File: src/rtl/alu_pkg.sv
// Shared types for the ALU result path: opcodes, flag indices and
// the tagged result entry queued behind the ALU.
package alu_pkg;

    typedef enum logic [2:0] {
        OP_ADD = 3'b000,
        OP_MUL = 3'b001,
        OP_SUB = 3'b010,
        OP_AND = 3'b011,
        OP_OR  = 3'b100,
        OP_XOR = 3'b101,
        OP_NOT = 3'b110
    } alu_op_e;

    localparam int FLAG_Z = 0;
    localparam int FLAG_N = 1;
    localparam int FLAG_C = 2;
    localparam int FLAG_V = 3;

    typedef struct packed {
        logic [31:0] result;
        logic [2:0]  opcode;
        logic [3:0]  flags;
    } alu_entry_t;

endpackage

File: src/rtl/alu_flag_gen.sv
// Combinational status flags {V, C, N, Z} for one ALU result.
// Opcode 111 has no enum member and only reports Z.
module alu_flag_gen
    import alu_pkg::*;
(
    input  logic [2:0]  opcode,
    input  logic [15:0] a,
    input  logic [15:0] b,
    input  logic [31:0] result,
    output logic [3:0]  flags
);

    always_comb begin
        flags = '0;
        flags[FLAG_Z] = (result == 32'd0);
        case (opcode)
            OP_ADD: begin
                flags[FLAG_N] = result[15];
                flags[FLAG_C] = result[16];
                flags[FLAG_V] = (a[15] == b[15]) && (result[15] != a[15]);
            end
            OP_SUB: begin
                flags[FLAG_N] = result[15];
                flags[FLAG_C] = (a < b);
                flags[FLAG_V] = (a[15] != b[15]) && (result[15] != a[15]);
            end
            OP_MUL: begin
                flags[FLAG_N] = result[31];
                flags[FLAG_C] = |result[31:16];
            end
            OP_AND, OP_OR, OP_XOR, OP_NOT: begin
                flags[FLAG_N] = result[15];
            end
            default: ;
        endcase
    end

endmodule

File: src/rtl/alu_result_fifo.sv
// Tags each ALU result with opcode and flags and queues it in a
// small valid/ready FIFO with a sticky signed-overflow indicator.
module alu_result_fifo
    import alu_pkg::*;
#(
    parameter int DEPTH = 4,
    parameter int RES_W = 32
) (
    input  logic                     clk,
    input  logic                     rst,
    input  logic                     in_valid,
    output logic                     in_ready,
    input  logic [2:0]               in_opcode,
    input  logic [15:0]              in_a,
    input  logic [15:0]              in_b,
    input  logic [RES_W-1:0]         in_result,
    output logic                     out_valid,
    input  logic                     out_ready,
    output logic [RES_W-1:0]         out_result,
    output logic [2:0]               out_opcode,
    output logic [3:0]               out_flags,
    output logic [$clog2(DEPTH):0]   count,
    output logic                     ovf_sticky,
    input  logic                     ovf_clr
);

    localparam int AW = $clog2(DEPTH);
    localparam int CW = AW + 1;

    alu_entry_t     mem [DEPTH];
    alu_entry_t     head;
    logic [AW-1:0]  wr_ptr;
    logic [AW-1:0]  rd_ptr;
    logic [3:0]     flags;
    logic           full;
    logic           push;
    logic           pop;

    alu_flag_gen u_flag_gen (
        .opcode (in_opcode),
        .a      (in_a),
        .b      (in_b),
        .result (in_result),
        .flags  (flags)
    );

    assign full      = (count == CW'(DEPTH));
    assign in_ready  = !full && !rst;
    assign out_valid = (count != '0);
    assign push      = in_valid && in_ready;
    assign pop       = out_valid && out_ready;

    // Storage is not reset; count gates visibility of stale entries.
    always_ff @(posedge clk) begin
        if (push) begin
            mem[wr_ptr] <= '{result: in_result, opcode: in_opcode, flags: flags};
        end
    end

    always_ff @(posedge clk or posedge rst) begin
        if (rst) begin
            wr_ptr     <= '0;
            rd_ptr     <= '0;
            count      <= '0;
            ovf_sticky <= 1'b0;
        end else begin
            if (push) wr_ptr <= wr_ptr + AW'(1);
            if (pop)  rd_ptr <= rd_ptr + AW'(1);
            case ({push, pop})
                2'b10:   count <= count + CW'(1);
                2'b01:   count <= count - CW'(1);
                default: ;
            endcase
            if (push && flags[FLAG_V]) ovf_sticky <= 1'b1;
            else if (ovf_clr)          ovf_sticky <= 1'b0;
        end
    end

    always_comb begin
        head = '0;
        if (out_valid) head = mem[rd_ptr];
    end

    assign out_result = head.result;
    assign out_opcode = head.opcode;
    assign out_flags  = head.flags;

endmodule

File: config.mk
export PLATFORM = ihp-sg13g2
export DESIGN_NAME = alu_result_fifo
export DESIGN_NICKNAME = d
export VERILOG_FILES = /design/src/rtl/alu_pkg.sv /design/src/rtl/alu_flag_gen.sv /design/src/rtl/alu_result_fifo.sv
export SDC_FILE = /design/constraint.sdc
export NUM_CORES = 1
export LEC_CHECK = 0
export BUFFER_PORTS_ARGS = -buffer_cell sg13g2_buf_2
export CAP_MARGIN = 40
export CORE_MARGIN = 24
export CORE_UTILIZATION = 45
export CTS_CLUSTER_SIZE = 5
export DETAILED_ROUTE_END_ITERATION = 8
export PLACE_DENSITY = 0.69
export SYNTH_ARGS = -nofsm -noshare
export SYNTH_HDL_FRONTEND = slang
export SYNTH_SLANG_ARGS = --single-unit
export TNS_END_PERCENT = 1
File: constraint.sdc
create_clock -name clk -period 1.7 [get_ports clk]
set_clock_uncertainty 0.15 [all_clocks]
set_input_delay 0.34 -clock clk [delete_from_list [all_inputs] [get_ports clk]]
set_output_delay 0.34 -clock clk [all_outputs]
set_load 0.01 [all_outputs]
==> impl_results.md, run 1 <==
- Status: finished, violations left
- Failing checks: fanout limit, setup timing
- Sum Neg Setup Slack: -0.00751 ns
- WS Path Type: reg2out
- H-tree Lvls: 5
- Reg clk slew, reported paths: 0.03 ns
- Crit path launch: rd_ptr[0]
- Delay-heaviest family, CP: buffers and inverters
- Critical Path RT: between 1 and 1.5 ns
- WL Metal2: approximately 15 mm
- Post-DP Area: 16800 um2
- Period utilization: 100%
- Leading area contributor after synthesis: dfrbpq_1
- NumNets Final: about 1000
- Area grow syn2layout: 28.8%
- Pins Over Slew Limit: 0
- Fmax: roughly 590 MHz
- GRT Overall Usage: 7.35%
- Worst Setup End Kind: output pin
- Final hold slack: 0.0427 ns
- Number of global-route vias before repair: 5958
- Crit-path max FO: 6
- Tapcell count: 0
- Die Height: roughly 230 um
- Vias/cell: around 5.7
- Hold_sp: in_result[10]
- Hold Vio Cnt, Final: 0
- Clock buffer depth: 3
- 1st-iter DRT viols: 255
- Leakage: between 900 and 1000 nW
- HPWL after detailed placement: about 22 mm
- First-pass GRT wire length: 43.1 mm
- Synth top area share: approximately 55%
- Seq/Total Area, Yosys: about 55%
- GRT overflow: 0
- Reg power frac: a little under half
- Cells after Synth: approximately 570
- Crit path launch type: flip-flop
- CP Cell Sequence: buf_16 -> buf_8 -> mux4_1 -> and2_1 -> buf_2
- Crit path largest cell delay: roughly 0.24 ns
- Synth top area cells: dfrbpq_1 (55%), mux2_1 (19%), mux4_1 (10%), and2_1 (2.6%), buf_8 (1.8%)
- TritonCTS Buffers: ~50
- Drt wl/cell: approximately 31 um
- Fraction of layout instances using a drive strength above 1: 24.2%
- Antenna cells: 0
- Post-route cell area: 18800 um2
- Worst-Skew Late Latency: ~0.37 ns
- Yosys reg bits: approximately 160
- Worst-Margin Slew: 0.299 ns
- RSZ-0062 raised after global routing: true
- Max-fanout violation count: 1
- Synthesized area: between 10000 and 15000 um2
- Min cycle time layout: roughly 1.7 ns
- Slowest CP cell: dfrbpq_2
- PD cells: roughly 950 nW/um2
- Wire length on Metal4: between 200 and 300 um
- Core Util, Final: 60.1%
- DRT Pass-1 Iters: 4
- Sw Pwr: around 3.9 mW
- Max_slew headroom: about 88%
- Root buf cell: buf_8
- Layout filler cell count: between 1.5k and 2k
- Post-Place Worst Slack: between 0.015 and 0.02 ns
- Starting Density: around 47%
- DP Cell Count: ~860
- Largest net degree at the start of global routing: 17
- Die ar.: 51900 um2
- Io pins: roughly 120
- DR vias: between 5k and 6k
- Core area: approximately 31000 um2
- Worst r2r src: count[0]
- Final Non-Filler Cells: approximately 900
- Syn Area/Cell: 25.4 um2
- Max Used Layer: Metal4
- Max-cap viol count: 0
- Pint: roughly 14 mW
- Logic pwr share: a little under a third
- Setup Viol. Count Final: 2
- Clock Sink Count: between 150 and 200
- Detailed Route WL: ~29 mm
- Placer Congestion: about 0.57
- Switch share: a little over a fifth
- Max IR drop VDD: 0.00890 V
- Netlist cell types: 31
- Critical Path AT: ~1.2 ns
- Total power: around 18 mW
- DRC viols: 0
- Die Width: about 230 um
- Synth warn: 1
- Hold Crit Class: in2reg
- CTS tree: done
- PortBufs: 116
- Std cell rows: 46
- Post-route ant nets: 0
- Worst Path Buf+Inv: 3
- Setup ws final: -0.00630 ns
- Metal3 wire len: 13.1 mm
- Antenna violations before repair: 0
- Clock share of power: roughly 23%
- Ys flop type: dfrbpq_1
flip-flops by register name, indices dropped and copies added, names as in the netlist:
| signal | cells |
|---|---|
| wr_ptr | 2 |
| ovf_sticky | 1 |
| count | 3 |
| rd_ptr | 2 |
| mem | 156 |
cell usage in the layout, fill, tap and decap left out, types with 2 or more instances in the layout:
cell,count
mux2_1,150
a22oi_1,4
nand2_1,9
a221oi_1,9
inv_1,21
dfrbpq_2,5
nand4_1,5
mux4_1,39
a21o_1,3
nor2b_1,9
xnor2_1,6
buf_2,136
buf_16,21
dfrbpq_1,159
nand2b_1,8
a21oi_1,3
and2_1,42
a21oi_2,2
nor2_1,12
tiehi,156
xor2_1,5
buf_1,25
buf_8,49
nor4_1,12
nor3_2,2
nand3_1,4
buf_4,5
o21ai_1,15
and4_1,6
metal layers:
layer   vias up  GRT usage, %
Metal5        -             0
Metal4        0        0.0254
Metal3       66          12.1
Metal2     2412          17.9
Metal1     2829             -
power by group through the flow:
stage,Clock (mW),Combinational [mW],Sequential (mW)
3_5_place_dp,0,4.96,8.44
2_1_floorplan,0,3.54,8.16
6_report,4.07,5.38,8.38
5_1_grt,4.28,5.80,8.52
4_1_cts,4.09,5.29,8.39
3_3_place_gp,0,4.89,8.35
area by class of cell:
class	instances	area, um2	area share [%]
Timing Repair Buffer	188	2110	11.2
Inverter	17	92.5	0.493
Sequential cell	164	8040	42.9
Tie cell	156	1130	6.03
Clock buffer	49	1500	8.01
Multi-Input combinational cell	349	5870	31.3
Clock inverter	4	21.8	0.116
cells by family (layout without fill, tap and decap cells):
group | Yosys count | count (layout) | share of synthesized area [%]
compound gates | 36 | 36 | 2.78
xor+xnor | 11 | 11 | 1.10
buf+inv | 60 | 258 | 4.52
flops | 164 | 164 | 55.2
mux | 190 | 190 | 29.0
other cells | 1 | 156 | 0.0498
simple gates | 112 | 112 | 7.39
worst register-to-register path, stage delays in order, from the launching register on:
cell,delay (ns)
dfrbpq_2,0.18
buf_2,0.11
nor2_2,0.05
a21oi_2,0.15
and4_1,0.30
buf_8,0.13
buf_1,0.15
mux2_1,0.19
repair_timing:
item	CTS	global route
hold buffers	0	1
resized for setup	31	16
pin swaps	5	6
endpoints found under the setup margin	40	37
setup buffers	12	0
endpoints found under the hold margin	0	1
final timing paths:
path                                  to  slack [ns]  cells past startpoint
max                        out_result[2]      -0.006                      5
min reg2reg                    mem[0][6]        0.14                      2
min in group asynchronous      rd_ptr[0]        0.32                      3
min                           mem[3][17]        0.04                      2
max in group asynchronous       count[1]        1.05                      3
max reg2reg                   mem[1][32]        0.18                      7
cells in the mapped netlist (2+ instances only):
cell type  count
nand3_1        4
nor2_1        12
and2_1        42
buf_2          9
a22oi_1        4
a21oi_1        3
nand2_1        9
nand4_1        5
nor2b_1        9
and4_1         6
mux2_1       150
a21oi_2        2
buf_1         15
inv_1         17
buf_8         11
xor2_1         5
dfrbpq_1     164
nand2b_1       8
o21ai_1       15
xnor2_1        6
a21o_1         3
nor4_1        12
nor3_2         2
a221oi_1       9
buf_4          8
mux4_1        39
No activity file was read; power rests on OpenSTA's default activity.
==> run 2: changes to the inputs <==
--- a/config.mk
+++ b/config.mk
@@ -11,6 +11,7 @@
 export CORE_UTILIZATION = 45
 export CTS_CLUSTER_SIZE = 5
 export DETAILED_ROUTE_END_ITERATION = 8
+export GPL_TIMING_DRIVEN = 0
 export PLACE_DENSITY = 0.69
 export SYNTH_ARGS = -nofsm -noshare
 export SYNTH_HDL_FRONTEND = slang
==> run 2 against run 1 <==
The run still ends with fanout limit, setup timing unresolved. Final cell count up 1.6%. Total power up 2.7%. Sequential power barely moved. Critical endpoint is now out_opcode[0]. Highest routed layer is now Metal5.
==> impl_results.md, run 2 (synthesis results as in run 1) <==
- Max-fanout violation count: 1 (unchanged)
- PortBufs: 111 (-4.3%)
- Fmax: 584 MHz (-0.32%)
- Core area: 31200 um2 (unchanged)
- Final Non-Filler Cells: 942 (+1.6%)
- Core Util, Final: 62.0% (+1.8 points)
- Die Height: 228 um (unchanged)
- Status: finished, violations left
- Antenna cells: 0 (unchanged)
- Die Width: 228 um (unchanged)
- First-pass GRT wire length: 46.2 mm (+7.2%)
- FF-to-FF setup slack: 0.07 ns (-0.11 ns)
- Critical Path RT: 1.21 ns (about the same)
- Most flops, register: mem
- Crit-path max FO: 8 (+2)
- Post-route ant nets: 0 (unchanged)
- Crit path launch type: flip-flop
- GRT overflow: 0 (unchanged)
- DRC viols: 0 (unchanged)
- Vias/cell: 5.74 (+0.34%)
- Total power: 18.3 mW (+2.7%)
- Tapcell count: 0 (unchanged)
- Area grow syn2layout: 32.7%
- DP Cell Count: 874 (+1.5%)
- PD cells: 947 nW/um2 (-0.28%)
- RSZ-0062 raised after global routing: true
- Max FFs per register: 156 (unchanged)
- Commonest non-fill, non-tap cell in the layout: dfrbpq_1
- Failing checks: fanout limit, setup timing
- Std cell rows: 46 (unchanged)
- Worst-Margin Slew: 0.329 ns (+0.0306 ns)
- Setup Viol. Count Final: 5 (+3)
- Metal3 wire len: 13.2 mm (+1.0%)
- Max IR drop VDD: 0.00731 V (-18%)
- Hold Crit Class: in2reg
- HPWL after detailed placement: 23.3 mm (+7.2%)
- Wire length on Metal4: 202 um (-30%)
- Root buf cell: buf_8
- Critical Path AT: 1.22 ns (about the same)
- Clock Sink Count: 164 (unchanged)
- DRT Pass-1 Iters: 4 (unchanged)
- Reg clk slew, reported paths: 0.02 ns (about the same)
- Hold Vio Cnt, Final: 0 (unchanged)
- Die ar.: 51900 um2 (unchanged)
- NumNets Final: 1012 (+1.5%)
- Setup ws final: -0.0118 ns (-0.00547 ns)
- Leakage: 906 nW (-2.6%)
- Fraction of layout instances using a drive strength above 1: 25.6% (+1.4 points)
- Largest net degree at the start of global routing: 17 (unchanged)
- Placer Congestion: 0.568 (about the same)
- Worst Setup End Kind: output pin
- Worst-Skew Late Latency: 0.37 ns (about the same)
- Number of global-route vias before repair: 6040 (+1.4%)
- WL Metal2: 17.1 mm (+13%)
- Pins Over Slew Limit: 0 (unchanged)
- WS Path Type: reg2out
- Biggest regs: mem x156, count x3
- DR vias: 5411 (+2.0%)
- Most frequent cells in the layout: dfrbpq_1 (159), tiehi (156), mux2_1 (150)
- Starting Density: 46.7% (unchanged)
- CTS tree: done
- Antenna violations before repair: 0 (unchanged)
- Clock buffer depth: 3 (unchanged)
- Io pins: 117 (unchanged)
- H-tree Lvls: 5 (unchanged)
- Max_slew headroom: 86.9% (-1.2 points)
- GRT Overall Usage: 7.95% (+0.60 points)
- Period utilization: 101% (+0.32 points)
- Max-cap viol count: 0 (unchanged)
- Detailed Route WL: 30.5 mm (+7.0%)
- Layout filler cell count: 1492 (-1.7%)
- 1st-iter DRT viols: 189 (-26%)
- Min cycle time layout: 1.71 ns (+0.00547 ns)
- Drt wl/cell: 32.4 um (+5.3%)
- TritonCTS Buffers: 49 (unchanged)
run 2: per-layer routing:
layer   up-vias  GRT usage (%)  part of all wire (%)
Metal5        -              0                 0.023
Metal4        2              0                  0.66
Metal3       57           12.4                    43
Metal2     2494           20.3                    56
Metal1     2858              -                     -
run 2: worst max-delay path, cell delays in order (launching register included):
cell	delay, ns
dfrbpq_2	0.25
buf_8	0.11
buf_16	0.08
mux4_1	0.22
and2_1	0.09
buf_2	0.09
run 2: final timing paths:
| path | cells after the start | to | from |
|---|---|---|---|
| max | 5 | out_opcode[0] | rd_ptr[0] |
| min | 2 | mem[0][5] | in_opcode[1] |
| max reg2reg | 11 | mem[1][13] | count[2] |
| min reg2reg | 2 | mem[0][6] | mem[0][6] |
| max in group asynchronous | 3 | rd_ptr[1] | rst |
| min in group asynchronous | 2 | wr_ptr[1] | rst |
run 2: repair_timing:
| action | 4_1_cts | 5_1_grt |
|---|---|---|
| hold endpoints to repair | 1 | 0 |
| setup endpoints to repair | 142 | 87 |
| hold buffers | 1 | 0 |
| setup buffers | 12 | 6 |
| gates resized for setup | 102 | 7 |
| pin swaps | 18 | 9 |
run 2: metrics by stage:
stage | TNS, ns | cell area (um2) | hold WS (ns) | setup slack (ns)
3_3_place_gp | 0 | 16700 | 0.126 | 0.0745
5_1_grt | -2.75 | 19300 | 0.0126 | -0.0962
6_report | -0.0359 | 19300 | 0.0320 | -0.0118
4_1_cts | -1.45 | 19200 | 0.0106 | -0.0705
3_5_place_dp | -43.29 | 16900 | 0.133 | -0.618
2_1_floorplan | 0 | 15700 | 0.112 | 0.349
run 2: power breakdown:
| part | internal, mW | switching [mW] |
|---|---|---|
| clock network | 2.80 | 1.28 |
| registers | 7.74 | 0.674 |
| logic | 3.79 | 2.05 |
| total | 14.3 | 4.00 |
run 2: area by class of cell:
| type | instances | area, um2 | share of cell area, % |
|---|---|---|---|
| sequential | 164 | 8040 | 41.6 |
| tie | 156 | 1130 | 5.85 |
| clock buffer | 49 | 1500 | 7.78 |
| multi-input combinational | 349 | 5870 | 30.4 |
| buffer | 39 | 709 | 3.67 |
| timing repair buffer | 164 | 1970 | 10.2 |
| inverter | 17 | 92.5 | 0.479 |
| clock inverter | 4 | 21.8 | 0.113 |
